## src/rtl/rwc_pkg.sv

```systemverilog
// Shared FSM encoding, width defaults and helpers for the rwc challenge scheduler.
package rwc_pkg;

   localparam int ADDR_W_DEF = 10;
   localparam int DATA_W_DEF = 32;

   localparam logic [DATA_W_DEF-1:0] CHALLENGE_CLEAR = '0;

   typedef enum logic [2:0] {
      S_IDLE,
      S_ISSUE,
      S_WAIT_LO,
      S_WAIT_HI,
      S_ACCUM,
      S_EMIT,
      S_DONE,
      S_ERR
   } rwc_state_t;

   function automatic int cnt_w(input int rep);
      return $clog2(rep + 1);
   endfunction

endpackage

```

## src/rtl/rwc_vote_acc.sv

```systemverilog
// Per-bit vote counters; majority and (with RWC_SCHED_UNSTABLE_EN) unstable flags.
module rwc_vote_acc
   import rwc_pkg::*;
#(
   parameter int DATA_W = DATA_W_DEF,
   parameter int REPEAT = 5
) (
   input  logic              clk,
   input  logic              w_resetn,
   input  logic              clr,
   input  logic              acc,
   input  logic [DATA_W-1:0] bits,
   output logic [DATA_W-1:0] maj
`ifdef RWC_SCHED_UNSTABLE_EN
   ,
   output logic [DATA_W-1:0] unstable
`endif
);

   localparam int CW = cnt_w(REPEAT);
   localparam logic [CW-1:0] HALF = CW'(REPEAT / 2);
`ifdef RWC_SCHED_UNSTABLE_EN
   localparam logic [CW-1:0] FULL = CW'(REPEAT);
`endif

   logic [CW-1:0] cnt [DATA_W];

   always_ff @(posedge clk) begin
      if (!w_resetn || clr) begin
         for (int i = 0; i < DATA_W; i++) cnt[i] <= '0;
      end else if (acc) begin
         for (int i = 0; i < DATA_W; i++) cnt[i] <= cnt[i] + CW'(bits[i]);
      end
   end

   always_comb begin
      maj = '0;
      for (int i = 0; i < DATA_W; i++) maj[i] = (cnt[i] > HALF);
   end

`ifdef RWC_SCHED_UNSTABLE_EN
   always_comb begin
      unstable = '0;
      for (int i = 0; i < DATA_W; i++) begin
         unstable[i] = (cnt[i] != '0) && (cnt[i] < FULL);
      end
   end
`endif

endmodule

```

## src/rtl/rwc_sched.sv

```systemverilog
// Challenge scheduler: sweeps BRAM addresses, votes REPEAT rwc_ctrl runs per address.
// Optional unstable/clean-fail reporting under RWC_SCHED_UNSTABLE_EN.
module rwc_sched
   import rwc_pkg::*;
#(
   parameter int REPEAT  = 5,
   parameter int TIMEOUT = 64,
   parameter int ADDR_W  = ADDR_W_DEF,
   parameter int DATA_W  = DATA_W_DEF
) (
   input  logic              clk,
   input  logic              w_resetn,
   input  logic              start,
   input  logic [ADDR_W-1:0] base_addr,
   input  logic [ADDR_W:0]   num_addr,
   input  logic [DATA_W-1:0] cha_pattern,
   output logic              busy,
   output logic              done,
   output logic              error,
   output logic              gen_enable,
   output logic [ADDR_W-1:0] gen_cha_addr,
   output logic [DATA_W-1:0] gen_cha_data,
   input  logic              gen_available,
   input  logic [DATA_W-1:0] gen_rsp_write,
   input  logic [DATA_W-1:0] gen_rsp_clean,
   output logic              rsp_valid,
   input  logic              rsp_ready,
   output logic [ADDR_W-1:0] rsp_addr,
   output logic [DATA_W-1:0] rsp_data
`ifdef RWC_SCHED_UNSTABLE_EN
   ,
   output logic [DATA_W-1:0] rsp_unstable,
   output logic              clean_fail
`endif
);

   localparam int CW = cnt_w(REPEAT);
   localparam int TW = $clog2(TIMEOUT + 1);

   rwc_state_t state, state_nx;

   logic [ADDR_W-1:0] addr;
   logic [ADDR_W:0]   remaining;
   logic [DATA_W-1:0] pattern;
   logic [CW-1:0]     run;
   logic [TW-1:0]     timer;
   logic              err_q;

   logic take, hs, waiting, expired;
   logic vote_clr, vote_acc;

   assign take    = (state == S_IDLE) && start;
   assign hs      = (state == S_EMIT) && rsp_ready;
   assign waiting = state inside {S_ISSUE, S_WAIT_LO, S_WAIT_HI};
   assign expired = waiting && (timer == TW'(TIMEOUT - 1));

   always_comb begin
      state_nx = state;
      unique case (state)
         S_IDLE: begin
            if (start) state_nx = (num_addr == '0) ? S_DONE : S_ISSUE;
         end
         S_ISSUE:   if (gen_available)  state_nx = S_WAIT_LO;
         S_WAIT_LO: if (!gen_available) state_nx = S_WAIT_HI;
         S_WAIT_HI: if (gen_available)  state_nx = S_ACCUM;
         S_ACCUM: begin
            state_nx = (run == CW'(REPEAT - 1)) ? S_EMIT : S_ISSUE;
         end
         S_EMIT: begin
            if (rsp_ready) begin
               state_nx = (remaining == (ADDR_W+1)'(1)) ? S_DONE : S_ISSUE;
            end
         end
         S_DONE:  state_nx = S_IDLE;
         S_ERR:   state_nx = S_IDLE;
         default: state_nx = S_IDLE;
      endcase
      // a stalled handshake with rwc_ctrl aborts the whole sweep
      if (expired && state_nx == state) state_nx = S_ERR;
   end

   always_ff @(posedge clk) begin
      if (!w_resetn) begin
         state     <= S_IDLE;
         addr      <= '0;
         remaining <= '0;
         pattern   <= DATA_W'(CHALLENGE_CLEAR);
         run       <= '0;
         timer     <= '0;
         err_q     <= 1'b0;
      end else begin
         state <= state_nx;
         timer <= (waiting && state_nx == state) ? timer + TW'(1) : '0;
         if (take) begin
            addr      <= base_addr;
            remaining <= num_addr;
            pattern   <= cha_pattern;
            run       <= '0;
            err_q     <= 1'b0;
         end
         if (state == S_ACCUM) run <= run + CW'(1);
         if (hs) begin
            addr      <= addr + ADDR_W'(1);
            remaining <= remaining - (ADDR_W+1)'(1);
            run       <= '0;
         end
         if (state_nx == S_ERR) begin
            err_q <= 1'b1;
            run   <= '0;
         end
      end
   end

   assign vote_clr = take || hs || (state == S_ERR);
   assign vote_acc = (state == S_ACCUM);

   rwc_vote_acc #(
      .DATA_W (DATA_W),
      .REPEAT (REPEAT)
   ) u_vote (
      .clk      (clk),
      .w_resetn (w_resetn),
      .clr      (vote_clr),
      .acc      (vote_acc),
      .bits     (gen_rsp_write),
      .maj      (rsp_data)
`ifdef RWC_SCHED_UNSTABLE_EN
      ,
      .unstable (rsp_unstable)
`endif
   );

`ifdef RWC_SCHED_UNSTABLE_EN
   logic clean_q;

   always_ff @(posedge clk) begin
      if (!w_resetn) begin
         clean_q <= 1'b0;
      end else if (take) begin
         clean_q <= 1'b0;
      end else if (vote_acc && gen_rsp_clean != '0) begin
         clean_q <= 1'b1;
      end
   end

   assign clean_fail = clean_q;
`else
   logic unused_clean;
   assign unused_clean = ^gen_rsp_clean;
`endif

   assign busy         = state inside {S_ISSUE, S_WAIT_LO, S_WAIT_HI,
                                       S_ACCUM, S_EMIT};
   assign done         = (state == S_DONE);
   assign error        = err_q;
   assign gen_enable   = (state == S_WAIT_LO);
   assign gen_cha_addr = addr;
   assign gen_cha_data = pattern;
   assign rsp_valid    = (state == S_EMIT);
   assign rsp_addr     = addr;

endmodule

```

## config.mk

```make
export PLATFORM = ihp-sg13g2
export DESIGN_NAME = rwc_sched
export DESIGN_NICKNAME = d
export VERILOG_FILES = /design/src/rtl/rwc_pkg.sv /design/src/rtl/rwc_vote_acc.sv /design/src/rtl/rwc_sched.sv
export SDC_FILE = /design/constraint.sdc
export NUM_CORES = 1
export LEC_CHECK = 0
export BUFFER_PORTS_ARGS = -buffer_cell sg13g2_buf_2
export CORE_MARGIN = 20
export CORE_UTILIZATION = 45
export CTS_CLUSTER_SIZE = 5
export DETAILED_ROUTE_END_ITERATION = 6
export PLACE_DENSITY = 0.75
export SLEW_MARGIN = 20
export SYNTH_ARGS = -nofsm -noshare
export SYNTH_HDL_FRONTEND = slang
export SYNTH_SLANG_ARGS = --single-unit
```

## constraint.sdc

```tcl
create_clock -name clk -period 1.5 [get_ports clk]
set_input_delay 0.3 -clock clk [delete_from_list [all_inputs] [get_ports clk]]
set_output_delay 0.3 -clock clk [all_outputs]
set_load 0.03 [all_outputs]
```

## ihp-sg13g2_excerpts/config.mk

```make
# From ihp-sg13g2/config.mk (excerpt)
# The design's config.mk overrides what is set with ?=.
export DONT_USE_CELLS += \
sg13g2_lgcp_1 \
sg13g2_sighold \
sg13g2_slgcp_1 \
sg13g2_dfrbp_2
export MIN_ROUTING_LAYER    ?= Metal2
export MAX_ROUTING_LAYER    ?= Metal5
```

## ihp-sg13g2_excerpts/tech.lef

```lef
# From ihp-sg13g2/lef/sg13g2_tech.lef (excerpt)
LAYER Metal2
  TYPE ROUTING ;
  DIRECTION VERTICAL ;
  PITCH 0.48 ;
  WIDTH 0.20 ;
END Metal2
LAYER Metal3
  TYPE ROUTING ;
  DIRECTION HORIZONTAL ;
  PITCH 0.42 ;
  WIDTH 0.20 ;
END Metal3
LAYER Metal4
  TYPE ROUTING ;
  DIRECTION VERTICAL ;
  PITCH 0.48 ;
  WIDTH 0.20 ;
END Metal4
LAYER Metal5
  TYPE ROUTING ;
  DIRECTION HORIZONTAL ;
  PITCH 0.42 ;
  WIDTH 0.20 ;
END Metal5
# From ihp-sg13g2/lef/sg13g2_stdcell.lef (excerpt)
SITE CoreSite
  CLASS CORE ;
  SIZE 0.48 BY 3.78 ;
END CoreSite
```

## ihp-sg13g2_excerpts/setRC.tcl

```tcl
# From ihp-sg13g2/setRC.tcl (excerpt)
# Resistance in kohm and capacitance in pF, per um of wire. Final timing uses extracted values instead.
set_layer_rc -layer Metal2 -resistance 2.53519E-03 -capacitance 1.69121E-04
set_layer_rc -layer Metal3 -resistance 1.54329E-03 -capacitance 1.82832E-04
set_layer_rc -layer Metal4 -resistance 6.31424E-04 -capacitance 1.66454E-04
set_layer_rc -layer Metal5 -resistance 6.84051E-04 -capacitance 8.57431E-05
set_wire_rc -signal -resistance 2.07259E-03 -capacitance 1.73072E-04
set_wire_rc -clock -resistance 2.48603E-03 -capacitance 1.44812E-04
```

## ihp-sg13g2_excerpts/cells.lib

```liberty
/* Excerpt of the cell library that the flow read, with its values unchanged. It holds, for a
   selection of cell families, the type with the most total area after synthesis of run 1. It also
   covers part of the worst setup path after layout of run 1. Some of that path's arcs have their
   delay table, in full. Other cells, attributes and tables are omitted. */
/* ihp-sg13g2/lib/sg13g2_stdcell_typ_1p20V_25C.lib */
library (sg13g2_stdcell_typ_1p20V_25C) {
  delay_model : table_lookup;
  capacitive_load_unit (1,pf);
  leakage_power_unit : "1pW";
  time_unit : "1ns";
  voltage_unit : "1V";
  nom_temperature : 25;
  nom_voltage : 1.2;
  operating_conditions (sg13g2_stdcell_typ_1p20V_25C) {
    process : 1;
    temperature : 25;
    voltage : 1.2;
  }
  lu_table_template (TIMING_DELAY_7x7ds1) {
    variable_1 : input_net_transition;
    variable_2 : total_output_net_capacitance;
  }
  cell (sg13g2_buf_2) {
    area : 9.072;
    pin (X) {
      direction : "output";
      function : "A";
      timing () {
        related_pin : "A";
        timing_sense : positive_unate;
        timing_type : combinational;
        cell_fall (TIMING_DELAY_7x7ds1) {
          index_1 ("0.0186, 0.0966, 0.174, 0.3294, 0.6408, 1.263, 2.5074");
          index_2 ("0.001, 0.0468, 0.078, 0.1296, 0.216, 0.36, 0.6");
          values ( \
            "0.0610477, 0.122568, 0.157706, 0.215185, 0.311077, 0.470558, 0.736255", \
            "0.0973287, 0.160149, 0.195372, 0.252816, 0.348678, 0.508213, 0.773823", \
            "0.121182, 0.185907, 0.221283, 0.278717, 0.374545, 0.533945, 0.799671", \
            "0.154834, 0.224317, 0.259635, 0.317004, 0.4127, 0.572011, 0.837483", \
            "0.200369, 0.278554, 0.314848, 0.371552, 0.466412, 0.625818, 0.890958", \
            "0.25536, 0.348347, 0.386094, 0.442896, 0.537948, 0.696205, 0.961124", \
            "0.323575, 0.436744, 0.478766, 0.539276, 0.635419, 0.794093, 1.05872" \
          );
        }
      }
    }
    pin (A) {
      direction : "input";
      capacitance : 0.00261926;
    }
  }
  cell (sg13g2_dfrbpq_1) {
    area : 48.9888;
    cell_leakage_power : 510.516;
    pin (Q) {
      direction : "output";
      function : "IQ";
      timing () {
        related_pin : "CLK";
        timing_sense : non_unate;
        timing_type : rising_edge;
        cell_fall (TIMING_DELAY_7x7ds1) {
          index_1 ("0.0186, 0.0966, 0.174, 0.3294, 0.6408, 1.263, 2.5074");
          index_2 ("0.001, 0.0234, 0.039, 0.0648, 0.108, 0.18, 0.3");
          values ( \
            "0.154285, 0.209118, 0.243731, 0.300859, 0.396453, 0.555453, 0.820278", \
            "0.191894, 0.246853, 0.281603, 0.338701, 0.434144, 0.593605, 0.857955", \
            "0.217177, 0.272107, 0.306819, 0.363899, 0.459339, 0.618299, 0.883161", \
            "0.253708, 0.308658, 0.343414, 0.400468, 0.495945, 0.654813, 0.919667", \
            "0.304544, 0.359502, 0.394272, 0.451322, 0.546755, 0.705678, 0.97054", \
            "0.373717, 0.428682, 0.463415, 0.520528, 0.615938, 0.774976, 1.03977", \
            "0.460282, 0.51517, 0.549932, 0.607023, 0.702482, 0.861511, 1.12629" \
          );
        }
      }
    }
    pin (CLK) {
      direction : "input";
      capacitance : 0.00276968;
    }
    pin (D) {
      direction : "input";
      capacitance : 0.00141962;
    }
    pin (RESET_B) {
      direction : "input";
      capacitance : 0.00508666;
    }
    ff (IQ,IQN) {
      clear : "RESET_B'";
      clocked_on : "CLK";
      next_state : "D";
    }
  }
  cell (sg13g2_nand2_1) {
    area : 7.2576;
    cell_leakage_power : 81.2456;
    pin (Y) {
      direction : "output";
      function : "!(A*B)";
    }
    pin (A) {
      direction : "input";
      capacitance : 0.00288593;
    }
    pin (B) {
      direction : "input";
      capacitance : 0.00297812;
    }
  }
  cell (sg13g2_nor2_1) {
    area : 7.2576;
    cell_leakage_power : 82.9235;
    pin (Y) {
      direction : "output";
      function : "!(A+B)";
    }
    pin (A) {
      direction : "input";
      capacitance : 0.00304068;
    }
    pin (B) {
      direction : "input";
      capacitance : 0.00291906;
    }
  }
  cell (sg13g2_nor2b_2) {
    area : 12.7008;
    pin (Y) {
      direction : "output";
      function : "!(A+!B_N)";
      timing () {
        related_pin : "A";
        timing_sense : negative_unate;
        timing_type : combinational;
        cell_rise (TIMING_DELAY_7x7ds1) {
          index_1 ("0.0186, 0.0966, 0.174, 0.3294, 0.6408, 1.263, 2.5074");
          index_2 ("0.001, 0.0468, 0.078, 0.1296, 0.216, 0.36, 0.6");
          values ( \
            "0.0307219, 0.166918, 0.257092, 0.405377, 0.653767, 1.06762, 1.75655", \
            "0.0513053, 0.202243, 0.292557, 0.441398, 0.690123, 1.10406, 1.79484", \
            "0.0617032, 0.235822, 0.327424, 0.476224, 0.724669, 1.13937, 1.82792", \
            "0.0761514, 0.293664, 0.394833, 0.548381, 0.797729, 1.21153, 1.90119", \
            "0.0947806, 0.380969, 0.505954, 0.681406, 0.944173, 1.36145, 2.05083", \
            "0.118572, 0.500238, 0.662401, 0.883606, 1.19224, 1.64553, 2.34493", \
            "0.148311, 0.654464, 0.874507, 1.16672, 1.56439, 2.11179, 2.89584" \
          );
        }
      }
    }
    pin (A) {
      direction : "input";
      capacitance : 0.00567165;
    }
    pin (B_N) {
      direction : "input";
      capacitance : 0.00268047;
    }
  }
  cell (sg13g2_xor2_1) {
    area : 14.5152;
    cell_leakage_power : 184.817;
    pin (X) {
      direction : "output";
      function : "(A^B)";
    }
    pin (A) {
      direction : "input";
      capacitance : 0.00574527;
    }
    pin (B) {
      direction : "input";
      capacitance : 0.00513561;
    }
  }
}
```

======== Yosys cells after proc, flatten, opt, wreduce, memory -nomap -nowiden ========
Memories as Yosys holds them, arrays and structs flattened.
Cells that the tools add are included.
word-level totals
  memory bits (writable) .................. 96
  register bits after elaboration ......... 67
  bits of input ports ..................... 122
  word-level logic and storage cells ...... 196
  memories ................................ 1
  output and inout bits ................... 89
memory list
  name        words  width  rd ports  clocked after memory_dff  wr ports  line                source
  u_vote.cnt  32     3      32        0                         32        rwc_vote_acc.sv:26  logic [CW-1:0] cnt [DATA_W];
cells by class
  mux-type cells .......................... 55
  reduce and logical (&&, ||, !) cells .... 19
  equality and inequality tests ........... 13
  bitwise logic cells ..................... 33
  add/subtract/negate cells ............... 36
  magnitude comparators ................... 32
operator list
  cell                   count
  $mux 3                 43
  $add 3x1->3            32
  $gt 3x2->1 const B     32
  $or 1x1->1             32
  $mux 11                2
  $pmux 3 s7             1
  $mux 10                2
  $eq 3x3->1 const B     6
  $eq 11x1->1 const B    1
  $logic_not 11->1       1
  $sub 11x1->11 const B  1
  $add 10x1->10 const B  1
  $add 7x1->7 const B    1
  $eq 7x6->1 const B     1
  $mux 1                 7
  $eq 3x2->1 const B     2
  $eq 3x3->1             2
  $reduce_bool 2->1      3
  $logic_and 1x1->1      5
  $reduce_bool 5->1      1
  $add 3x1->3 const B    1
  $eq 3x1->1 const B     1
  $logic_not 3->1        1
  $logic_or 1x1->1       3
  6 further kinds        6

======== Depth between registers and ports, before layout ========
Gate-level depths: netlist of run 1.
  word-level depth ........................ 10
  mapped depth ............................ 9
  mapped depth without buffers ............ 6

======== Cells and area by module ========
Synthesis of run 1 repeated with hierarchy kept, for this count alone.
unflattened totals
  cells, all modules ...................... 826
  area total of the unflattened synthesis .. 14703.7 sq um
by module, submodules not included
  module        cells each  area each (sq um)  instances
  rwc_vote_acc  440         8545.8             1
  rwc_sched     386         6157.9             1

======== Worst setup path after synthesis of run 1 ========
Ideal clock, no wire load.
  path kind ............................... in2reg
  start point ............................. input port num_addr[3]
  end point ............................... register run[1]
  setup slack ............................. 0.212 ns
  arrival time ............................ 1.153 ns
  required time ........................... 1.365 ns
  cell stages on the path ................. 6
  path buffers ............................ 0
  library setup time ...................... 0.135 ns
  path through ............................ nor4_2 -> nand4_1 -> a21o_1 -> o21ai_1 -> a21oi_2 -> nor4_2
on the way
  word-level cells in the longest chain between the ends .. 9
ends and longest elaborated chain
  what                         line              source
  start, declared              rwc_sched.sv:15   input logic [ADDR_W:0] num_addr,
  $logic_not 11->1 *           rwc_sched.sv:61   if (start) state_nx = (num_addr == '0) ? S_DONE : S_ISSUE;
  $mux 3 * (2 in series)       rwc_sched.sv:61
  $pmux 3 s7 *                 rwc_sched.sv:59   unique case (state)
  $eq 3x3->1                   rwc_sched.sv:79   if (expired && state_nx == state) state_nx = S_ERR;
  $logic_and 1x1->1            rwc_sched.sv:79
  $mux 3 *                     rwc_sched.sv:79
  $eq 3x3->1 *                 rwc_sched.sv:107  if (state_nx == S_ERR) begin
  $reduce_or 3->1 (no line) *  --
  end signal, assigned         rwc_sched.sv:101  if (state == S_ACCUM) run <= run + CW'(1);
  end, declared                rwc_sched.sv:45   logic [CW-1:0] run;
Mark *: on every way between the ends. The rest lies on a longest branch, timed or not.
A chain may end at the register's enable or synchronous reset.

======== Worst setup path after layout of run 1 ========
  start point ............................. register state[0]
  end point ............................... output port gen_enable
on the way
  word-level cells in the longest chain between the ends .. 1
ends and longest elaborated chain
  what                    line              source
  start, declared         rwc_sched.sv:40   rwc_state_t state, state_nx;
  start signal, assigned  rwc_sched.sv:92   state <= state_nx;
  $eq 3x2->1              rwc_sched.sv:156  assign gen_enable = (state == S_WAIT_LO);
  end, declared           rwc_sched.sv:20   output logic gen_enable,
Every way passes these cells.

======== Cells and area after synthesis of run 1, for the excerpt's cell types ========
cells by type
  cell type         count  area of all instances (sq um)
  dfrbpq_1          163    7985.2
  xor2_1            100    1451.5
  nor2_1            129    936.2
  nand2_1           113    820.1
  buf_2             26     235.9
  other types (28)  316    3282.0
  total             847    14710.9

======== Cell delays on the worst setup path of the routed design of run 1 ========
Loads are pin plus wire capacitance. Wire resistance can move a delay away from a plain table lookup.
start of the path
  path kind ............................... reg2out
  launch clock arrival .................... 0.3627 ns
arc by arc
  cell type  pins    transitions  wire delay to the input (ns)  input slew (ns)  fanout  load capacitance (pF)  arc delay (ns)
  dfrbpq_1   CLK->Q  rise->fall   0.0000                        0.0252           7       0.0266                 0.2192
  buf_2      A->X    fall->fall   0.0003                        0.0871           4       0.0163                 0.1138
  buf_2      A->X    fall->fall   0.0002                        0.0385           8       0.0371                 0.1187
  nor2b_2    A->Y    fall->rise   0.0008                        0.0691           3       0.0109                 0.0756
  nor2b_1    B_N->Y  rise->rise   0.0001                        0.0683           1       0.0033                 0.1068
  buf_2      A->X    rise->rise   0.0000                        0.0526           1       0.0336                 0.1222
end of the path
  arrival time ............................ 1.1208 ns
  required time ........................... 1.2000 ns
  setup slack ............................. 0.0792 ns

==> implementation parameters, run 1 <==
Parameter                              Value

Clocking
  Sink count of the clock tree    roughly 160
  Clock network latency to the later pin of the worst-skew pair    ~0.37 ns
  Number of CTS-inserted buffers    49
  CTS Hold Buffers Added    0
  Maximum buffer depth of the clock tree    3
  H-tree depth    5
  Root buffer selected by CTS    sg13g2_buf_8
  Clock-pin transition on the worst setup and hold timing paths    0.03 ns
  TritonCTS clock tree    built

Synth
  Largest cells by area after synthesis    sg13g2_dfrbpq_1 54%, sg13g2_xor2_1 9.9%, sg13g2_nor2_1 6.4%
  Synth Flop Type    sg13g2_dfrbpq_1
  Seq/Total Area, Yosys    54.28%
  Flip-flop and latch count after synthesis    163
  Cell taking the most area after synthesis    sg13g2_dfrbpq_1
  Area share of the leading cell type in the synthesized netlist    54.28%
  Post-synthesis cell area    14,710 sq um
  Library cells used by synthesis    33
  Gate count of the mapped netlist    about 850
  Mean cell area of the mapped netlist    17.37 sq um
  Number of synthesis warnings    1

GRT
  Global-route wire length before repair    43.89 mm
  Largest net degree at the start of global routing    17
  Initial antenna violation count    0
  Number of global-route vias before repair    6,969
  Gr usage total    7.728%
  Total gr overflow    0

Worst hold path
  HP Class    primary input to flip-flop
  Hold Path Cell Cnt    3

Timing
  Ratio of final minimum period to clock period    94.72%
  Highest achievable clock rate    0.7038 GHz
  Worst Slack Setup Final    0.07919 ns
  Number of hold violations in the final report    0
  Worst clock skew on the final layout    between 0.007 and 0.008 ns
  Slew HR    90.24%
  Time the final worst path needs with I/O delays and setup    1.421 ns
  Transition time at the pin with the least slew margin    0.2447 ns
  Number of max-slew violations in the final report    0
  Sum of negative setup slack    0 ns
  Count of endpoints failing setup in the final report    0
  Number of max-fanout violations in the final report    1

Route
  Total wirelength of the detailed-routed design    28.16 mm
  Via density    5.171
  DR iter-0 viols    203
  Vias    approximately 6,500
  Avg WL per Cell    22.31 um
  Post-route ant nets    0
  Drt first pass iters    4
  Post-route DRC    0

Worst setup path
  Cell depth of the worst flop-to-flop path    7
  Element type at the critical path end    output port
  Internal reg-to-reg setup slack    approximately 0.14 ns
  Critical path data arrival time    1.12 ns
  CP required    approximately 1.2 ns
  Crit-path max FO    8
  Worst Setup Path Type    flip-flop to output port
  Nature of the critical path startpoint    flip-flop
  Series of cell instances along the critical path    buf_2 > buf_2 > nor2b_2 > nor2b_1 > buf_2
  Crit-path slowest cell    sg13g2_dfrbpq_1
  Cell with the most instances on the worst path    sg13g2_buf_2
  Longest individual stage delay on the worst path    0.22 ns

Floorplanning
  Tap Cells    0
  Die Height    about 220 um
  Full die area    48,750 sq um
  Number of top-level design ports    about 210
  Placeable core area    32,060 sq um
  Die boundary width    220.8 um
  Num rows    47
  Starting density of the core    45.88%

Flow run
  # Max-Cap Violations    0

Placed design
  Routability congestion estimate from global placement    0.6179
  Post-detail-place hpwl    22.06 mm
  # port buffers    178
  Post-Place Worst Slack    0.01503 ns

Finish
  Layout Nets    1,383
  Fraction of final layout cells with drive strength greater than 1    20.68%
  Utilization after layout    59.82%
  Filler cells    1,670
  ANT cells    0
  Layout overhead on the synthesized area    30.39%

Power
  Final Power    12,090 uW
  Max VDD drop    8.475 mV
  Leak pwr    0.9183 uW
  Power Density    630.0 nW/um^2

Status
  Failing checks    max-fanout violations
  Run status    finished, violations left
[registers in the layout, indices dropped and copies added (netlist names)]
name          flops
remaining        11
u_vote.cnt       96
state             3
error             1
timer             7
run               3
gen_cha_addr     10
gen_cha_data     32
[cell families (layout without fill, tap and decap cells)]
kind of cell	Yosys count	after routing	synth area share, %
multiplexers	2	2	0.2467
other	1	163	0.04933
buffers and inverters	70	323	4.181
AND/OR/NAND/NOR	379	379	21.71
AO/OA/AOI/OAI	129	129	9.372
XOR/XNOR	103	103	10.16
flip-flops	163	163	54.28
[metal layers]
layer	vias up	wire length, um	part of all wire (%)	track usage, %
Metal5	-	0	0	0
Metal4	0	200	0.71	0
Metal3	44	13550	48	13.38
Metal2	2828	14400	51	18.00
Metal1	3654	-	-	-
[cell type report]
class                           instances  area, sq um  share of cell area, %
Clock buffer                           49         1504                  7.841
Clock inverter                          3        16.33                0.08513
Inverter                                9        48.99                 0.2554
Multi-Input combinational cell        613         6109                  31.85
Sequential cell                       163         7985                  41.63
Tie cell                              163         1183                  6.167
Timing Repair Buffer                  262         2335                  12.17
[worst max-delay path: cells and delay by family (launching register included)]
kind          cells  cell delay (ns)
simple gates      2             0.19
buf+inv           3             0.35
flops             1             0.22
[Yosys cell counts, types with 7 or more instances]
cell type	instances
sg13g2_o21ai_1	21
sg13g2_inv_1	9
sg13g2_nor2_1	129
sg13g2_nor2b_1	8
sg13g2_and3_1	7
sg13g2_a221oi_1	11
sg13g2_xor2_1	100
sg13g2_a21o_1	35
sg13g2_buf_1	27
sg13g2_nand4_1	33
sg13g2_dfrbpq_1	163
sg13g2_and2_1	9
sg13g2_nand2_1	113
sg13g2_nor3_1	14
sg13g2_buf_2	26
sg13g2_a21oi_1	54
sg13g2_nand3_1	43
[stage by stage]
stage          area, sq um  hold WS (ns)  instances
2_1_floorplan        15890        0.2774       1009
3_3_place_gp         17650        0.2844       1210
3_5_place_dp         17650        0.2878       1210
4_1_cts              19170       0.08332       1262
5_1_grt              19180       0.07433       1262
6_report             19180        0.1015       1262
[worst paths after layout]
kind,start,end
worst min register to register,gen_cha_data[16],gen_cha_data[16]
worst max register to register,state[0],u_vote.cnt[6][11]
worst max-delay path,state[0],gen_enable
worst min-delay path,cha_pattern[12],gen_cha_data[12]
[placed cells by master (no fill, tap or decap), types with 12 or more instances in the layout]
cell type        count
sg13g2_a21oi_1      54
sg13g2_nand4_1      33
sg13g2_tiehi       163
sg13g2_a21o_1       35
sg13g2_buf_16       16
sg13g2_buf_1        61
sg13g2_o21ai_1      21
sg13g2_buf_8        37
sg13g2_inv_1        12
sg13g2_nand2_1     113
sg13g2_nor3_1       14
sg13g2_xor2_1      100
sg13g2_dfrbpq_1    163
sg13g2_buf_2       195
sg13g2_nand3_1      43
sg13g2_nor2_1      129
[report_power, final]
| part | internal [uW] | switching, uW |
|---|---|---|
| Combinational | 456 | 773 |
| Sequential | 6160 | 112 |
| Clock | 3170 | 1420 |
| Total | 9780 | 2300 |
[timing repair]
item                       in CTS  in global routing
setup buffers                   0                  0
gates resized for setup         1                  5
gates cloned                    0                  0
setup endpoints to repair       2                  7
(Power assumes the default switching activity.)
==> run 2: changes to the inputs <==
==> constraint.sdc (replaced) <==
create_clock -name clk -period 1.5 [get_ports clk]
set_input_delay 0.225 -clock clk [delete_from_list [all_inputs] [get_ports clk]]
set_output_delay 0.225 -clock clk [all_outputs]
set_load 0.03 [all_outputs]
==> implementation parameters, run 2 (same netlist as run 1, synthesis figures left out) <==
Parameter                              Value

Status
  Run status    finished, violations left
  Failing checks    max-fanout violations

Finish
  Utilization after layout    60.04%
  Top library cells by usage in the layout, fill and taps aside    193 x sg13g2_buf_2, 163 x sg13g2_dfrbpq_1, 163 x sg13g2_tiehi
  Post-layout instance area    19,250 sq um
  Fraction of final layout cells with drive strength greater than 1    20.44%
  Largest Register    u_vote.cnt
  Most common cell after layout, fill and taps aside    sg13g2_buf_2
  Number of standard cells in the layout, taps in and fillers out    1,267
  Flip-flop count of the largest register after layout    96
  Layout overhead on the synthesized area    30.87%
  Layout Nets    1,388
  ANT cells    0

GRT
  Largest net degree at the start of global routing    17
  Initial antenna violation count    0
  Global-route wire length before repair    44.78 mm
  Gr usage total    7.838%
  Total gr overflow    0
  Number of global-route vias before repair    7,053

Route
  Post-route DRC    0
  Via density    5.218
  Drt first pass iters    4
  Vias    6,611
  Post-route ant nets    0
  Avg WL per Cell    22.54 um
  DR iter-0 viols    between 200 and 300
  Total wirelength of the detailed-routed design    28.56 mm

Placed design
  # port buffers    178
  Post-placement cell count    1,212
  Routability congestion estimate from global placement    0.6189
  Post-detail-place hpwl    22.20 mm
  Dpl cell area    17,670 sq um
  Post-Place Worst Slack    0.04259 ns

Worst setup path
  Element type at the critical path end    output port
  R2R Path End    gen_cha_data[8]
  Crit-path slowest cell    sg13g2_dfrbpq_1
  Series of cell instances along the critical path    buf_1 > nor2b_2 > nor2b_1 > buf_2
  Startpoint of the worst register-to-register path    state[2]
  Critical path data arrival time    between 1 and 1.5 ns
  Nature of the critical path startpoint    flip-flop
  Cell depth of the worst flop-to-flop path    7
  CP required    between 1 and 1.5 ns
  Worst Setup Path Type    flip-flop to output port
  Longest individual stage delay on the worst path    0.22 ns
  Internal reg-to-reg setup slack    0.13 ns
  Crit path from    state[1]
  Crit-path max FO    8

Floorplanning
  Starting density of the core    45.88%
  Tap Cells    0
  Number of top-level design ports    211
  Die Height    approximately 220 um
  Num rows    47
  Placeable core area    roughly 32,000 sq um
  Die boundary width    220.8 um
  Full die area    48,750 sq um

Timing
  Number of hold violations in the final report    0
  Ratio of final minimum period to clock period    between 90% and 100%
  RSZ-0062 raised after global routing    false
  Time the final worst path needs with I/O delays and setup    between 1 and 1.5 ns
  Transition time at the pin with the least slew margin    0.2712 ns
  Sum of negative setup slack    0 ns
  Worst Slack Setup Final    0.1159 ns
  Count of endpoints failing setup in the final report    0
  Slew HR    89.18%
  Number of max-fanout violations in the final report    1
  Number of max-slew violations in the final report    0
  Worst clock skew on the final layout    between 0.01 and 0.015 ns
  Highest achievable clock rate    around 0.72 GHz

Worst hold path
  Worst min-delay path endpoint    gen_cha_data[2]
  Launch instance of the worst min-delay path    cha_pattern[2]
  Hold Path Cell Cnt    3
  HP Class    primary input to flip-flop

Clocking
  Sink count of the clock tree    between 150 and 200
  Root buffer selected by CTS    sg13g2_buf_8
  Maximum buffer depth of the clock tree    3
  H-tree depth    5
  Number of buffers added for setup after CTS    0
  TritonCTS clock tree    built
  Clock network latency to the later pin of the worst-skew pair    between 0.3 and 0.4 ns
  Number of CTS-inserted buffers    49
  Clock-pin transition on the worst setup and hold timing paths    0.03 ns

Power
  Leak pwr    between 0.9 and 1 uW
  Max VDD drop    just over 9 mV
  Power Density    628.7 nW/um^2

Flow run
  # Max-Cap Violations    0
[run 2: changes by cell type in the layout (fill, tap and decap cells not counted), sizes merged]
cell         previous run  this run
buf                   311       313
dlygate4sd3             0         3
[run 2: worst max-delay path: cells and delay by family (launching register included)]
| kind | cells | cell delay, ns |
|---|---|---|
| buf+inv | 2 | 0.29 |
| flops | 1 | 0.22 |
| simple gates | 2 | 0.27 |
[run 2: what timing repair did]
item,in CTS,in global routing
endpoints found under the setup margin,0,1
endpoints found under the hold margin,2,1
hold buffers,2,1
gates resized for setup,0,3
[run 2: through the flow]
stage | hold WS [ns] | total power (uW)
floorplan | 0.2774 | 7085
global placement | 0.2867 | 7518
detailed placement | 0.2924 | 7545
CTS | 0.0008948 | 12170
global route | 0.003798 | 12530
finish | 0.03230 | 12100
[run 2: cell type report]
cell class | count | area, sq um
clock buffers | 49 | 1504
clock inverters | 3 | 16.33
fillers | 1691 | 12810
inverters | 9 | 48.99
multi-input cells | 613 | 6111
flip-flops and latches | 163 | 7985
tie cells | 163 | 1183
repair buffers | 267 | 2404
[run 2: power by group]
part | switching [uW] | total [uW] | internal, uW
Combinational | 779 | 1240 | 463
Sequential | 113 | 6270 | 6160
Clock | 1420 | 4590 | 3170
Total | 2320 | 12100 | 9790
[run 2: how the worst max path moves through the flow]
stage                      endpoint  slack, ns  cells after the start
detailed placement         timer[5]       0.04                      9
CTS                      gen_enable       0.06                      4
floorplan           gen_cha_addr[9]       0.24                      7
global placement           timer[3]       0.06                      9
global route        gen_cha_addr[8]       0.01                      7
finish                   gen_enable       0.12                      4
[run 2: metal layers]
metal | GRT usage, % | vias to the layer above | routed length (um)
Metal4 | 0 | 0 | 319
Metal5 | 0 | - | 0
Metal1 | - | 3662 | -
Metal2 | 18.36 | 2868 | 14520
Metal3 | 13.49 | 81 | 13720
==> run 3: changes to the inputs <==
--- a/config.mk
+++ b/config.mk
@@ -10,8 +10,7 @@
 export CORE_UTILIZATION = 45
 export CTS_CLUSTER_SIZE = 5
 export DETAILED_ROUTE_END_ITERATION = 6
-export PLACE_DENSITY = 0.75
-export SLEW_MARGIN = 20
+export PLACE_DENSITY = 0.7
 export SYNTH_ARGS = -nofsm -noshare
 export SYNTH_HDL_FRONTEND = slang
 export SYNTH_SLANG_ARGS = --single-unit
==> implementation parameters, run 3 (same netlist as run 1, synthesis figures left out) <==
Parameter                              Value

Timing
  Worst Slack Setup Final    roughly 0.11 ns
  Worst clock skew on the final layout    just over 0.008 ns
  Transition time at the pin with the least slew margin    0.3118 ns
  Highest achievable clock rate    around 0.7 GHz
  Time the final worst path needs with I/O delays and setup    1.390 ns
  Slew HR    87.56%
  Count of endpoints failing setup in the final report    0
  Number of max-fanout violations in the final report    1
  Number of hold violations in the final report    0
  Number of max-slew violations in the final report    0
  Ratio of final minimum period to clock period    between 90% and 100%

Finish
  Largest Register    u_vote.cnt
  Layout Nets    1,384
  Storage element area    7985 sq um
  Filler cells    1,669
  Fraction of final layout cells with drive strength greater than 1    approximately a fifth
  Combined area of the multi-input logic cells    6122 sq um
  Layout overhead on the synthesized area    31.35%
  Top library cells by usage in the layout, fill and taps aside    192 x sg13g2_buf_2, 163 x sg13g2_dfrbpq_1, 163 x sg13g2_tiehi
  Flip-flop count of the largest register after layout    96
  ANT cells    0
  Number of standard cells in the layout, taps in and fillers out    between 1,000 and 1,500
  Most common cell after layout, fill and taps aside    sg13g2_buf_2
  Utilization after layout    between 60% and 70%
  Post-layout instance area    19,320 sq um

GRT
  Largest net degree at the start of global routing    17
  Global-route wire length before repair    ~43 mm
  Number of global-route vias before repair    6,918
  Total gr overflow    0
  Gr usage total    roughly 7.6%
  Initial antenna violation count    0

Placed design
  # port buffers    178
  Routability congestion estimate from global placement    0.6104
  Post-detail-place hpwl    21.72 mm
  Dpl cell area    17,740 sq um
  Post-Place Worst Slack    -0.1559 ns
  Post-placement cell count    1,208

Power
  Max VDD drop    7.048 mV
  Final Power    12,110 uW
  Power Density    626.8 nW/um^2
  Leak pwr    around 0.91 uW

Clocking
  Maximum buffer depth of the clock tree    3
  Root buffer selected by CTS    sg13g2_buf_8
  H-tree depth    5
  Number of CTS-inserted buffers    49
  Clock-pin transition on the worst setup and hold timing paths    0.03 ns
  Clock network latency to the later pin of the worst-skew pair    approximately 0.37 ns
  TritonCTS clock tree    built
  Sink count of the clock tree    between 150 and 200

Worst setup path
  Longest individual stage delay on the worst path    approximately 0.23 ns
  Crit-path max FO    8
  Nature of the critical path startpoint    flip-flop
  CP required    1.27 ns
  Critical path data arrival time    approximately 1.2 ns
  Worst Setup Path Type    flip-flop to output port
  Series of cell instances along the critical path    buf_1 > nor2b_2 > nor2b_1 > buf_2
  Element type at the critical path end    output port
  Crit-path slowest cell    sg13g2_dfrbpq_1

Route
  Avg WL per Cell    21.74 um
  Total wirelength of the detailed-routed design    27.45 mm
  Drt first pass iters    4
  Post-route ant nets    0
  Vias    6,484
  Routed length on Metal2    about 14 mm
  Metal4 WL post-DR    between 200 and 250 um
  Via density    5.134
  Post-route DRC    0
  DR iter-0 viols    230
  Metal3 routed wirelength    13.11 mm

Floorplanning
  Tap Cells    0
  Placeable core area    between 30,000 and 40,000 sq um
  Die Height    220.8 um
  Full die area    48,750 sq um
  Starting density of the core    between 40% and 50%
  Number of top-level design ports    211
  Num rows    between 40 and 50
  Die boundary width    220.8 um

Flow run
  # Max-Cap Violations    0

Status
  Run status    finished, violations left
  Failing checks    max-fanout violations

Worst hold path
  HP Class    primary input to flip-flop
-- run 3: cell count changes in the layout (fill, tap and decap cells not counted) --
cell                  delta
sg13g2_buf_1             -7
sg13g2_buf_16            +1
sg13g2_buf_2             -1
sg13g2_buf_4             +2
sg13g2_buf_8             +4
sg13g2_dlygate4sd3_1     -3
sg13g2_nor2_1            +1
sg13g2_nor2_2            -1
sg13g2_nor3_1            -2
sg13g2_nor3_2            +2
-- run 3: worst max-delay path: cells and delay by family, from the launching register on --
family                 cells  cell delay, ns
buffers and inverters      2            0.30
flip-flops                 1            0.23
AND/OR/NAND/NOR            2            0.27
-- run 3: layout make-up --
cell class | count | area share [%]
repair buffers | 263 | 12.75
inverters | 9 | 0.2535
tie cells | 163 | 6.122
clock inverters | 3 | 0.08451
flip-flops and latches | 163 | 41.32
multi-input cells | 613 | 31.68
clock buffers | 49 | 7.784
-- run 3: repair_timing --
item                       CTS  global route
pin swaps                    1             0
hold endpoints to repair     0             0
resized for setup            0             4
setup endpoints to repair   13            17
hold buffers                 0             0
setup buffers                3             0
-- run 3: final timing paths --
kind              startpoint                to  slack, ns  depth (start not counted)
min reg2reg  gen_cha_data[5]   gen_cha_data[5]       0.30                          2
max                 state[1]        gen_enable       0.11                          4
max reg2reg         state[2]      remaining[4]       0.12                          6
min          cha_pattern[12]  gen_cha_data[12]       0.03                          3
-- run 3: power by group --
| part | internal, uW | total (uW) | switching, uW |
|---|---|---|---|
| combinational | 502 | 1280 | 775 |
| sequential | 6160 | 6270 | 110 |
| clock | 3160 | 4570 | 1400 |
| total | 9830 | 12100 | 2290 |
-- run 3: routing by layer --
layer / vias to the layer above / GRT usage, % / share of wire (%)
Metal4: 0 / 0 / 0.74
Metal2: 2782 / 17.69 / 52
Metal3: 51 / 13.17 / 48
Metal1: 3651 / - / -
Metal5: - / 0 / 0
-- run 3: through the flow --
stage / setup TNS, ns / hold slack, ns
final: 0 / 0.02781
after global routing: -0.001906 / 0.003124
after CTS: 0 / 0.004246
after detailed placement: -1.819 / 0.2923
after global placement: -0.02919 / 0.2855
after floorplan: 0 / 0.2774
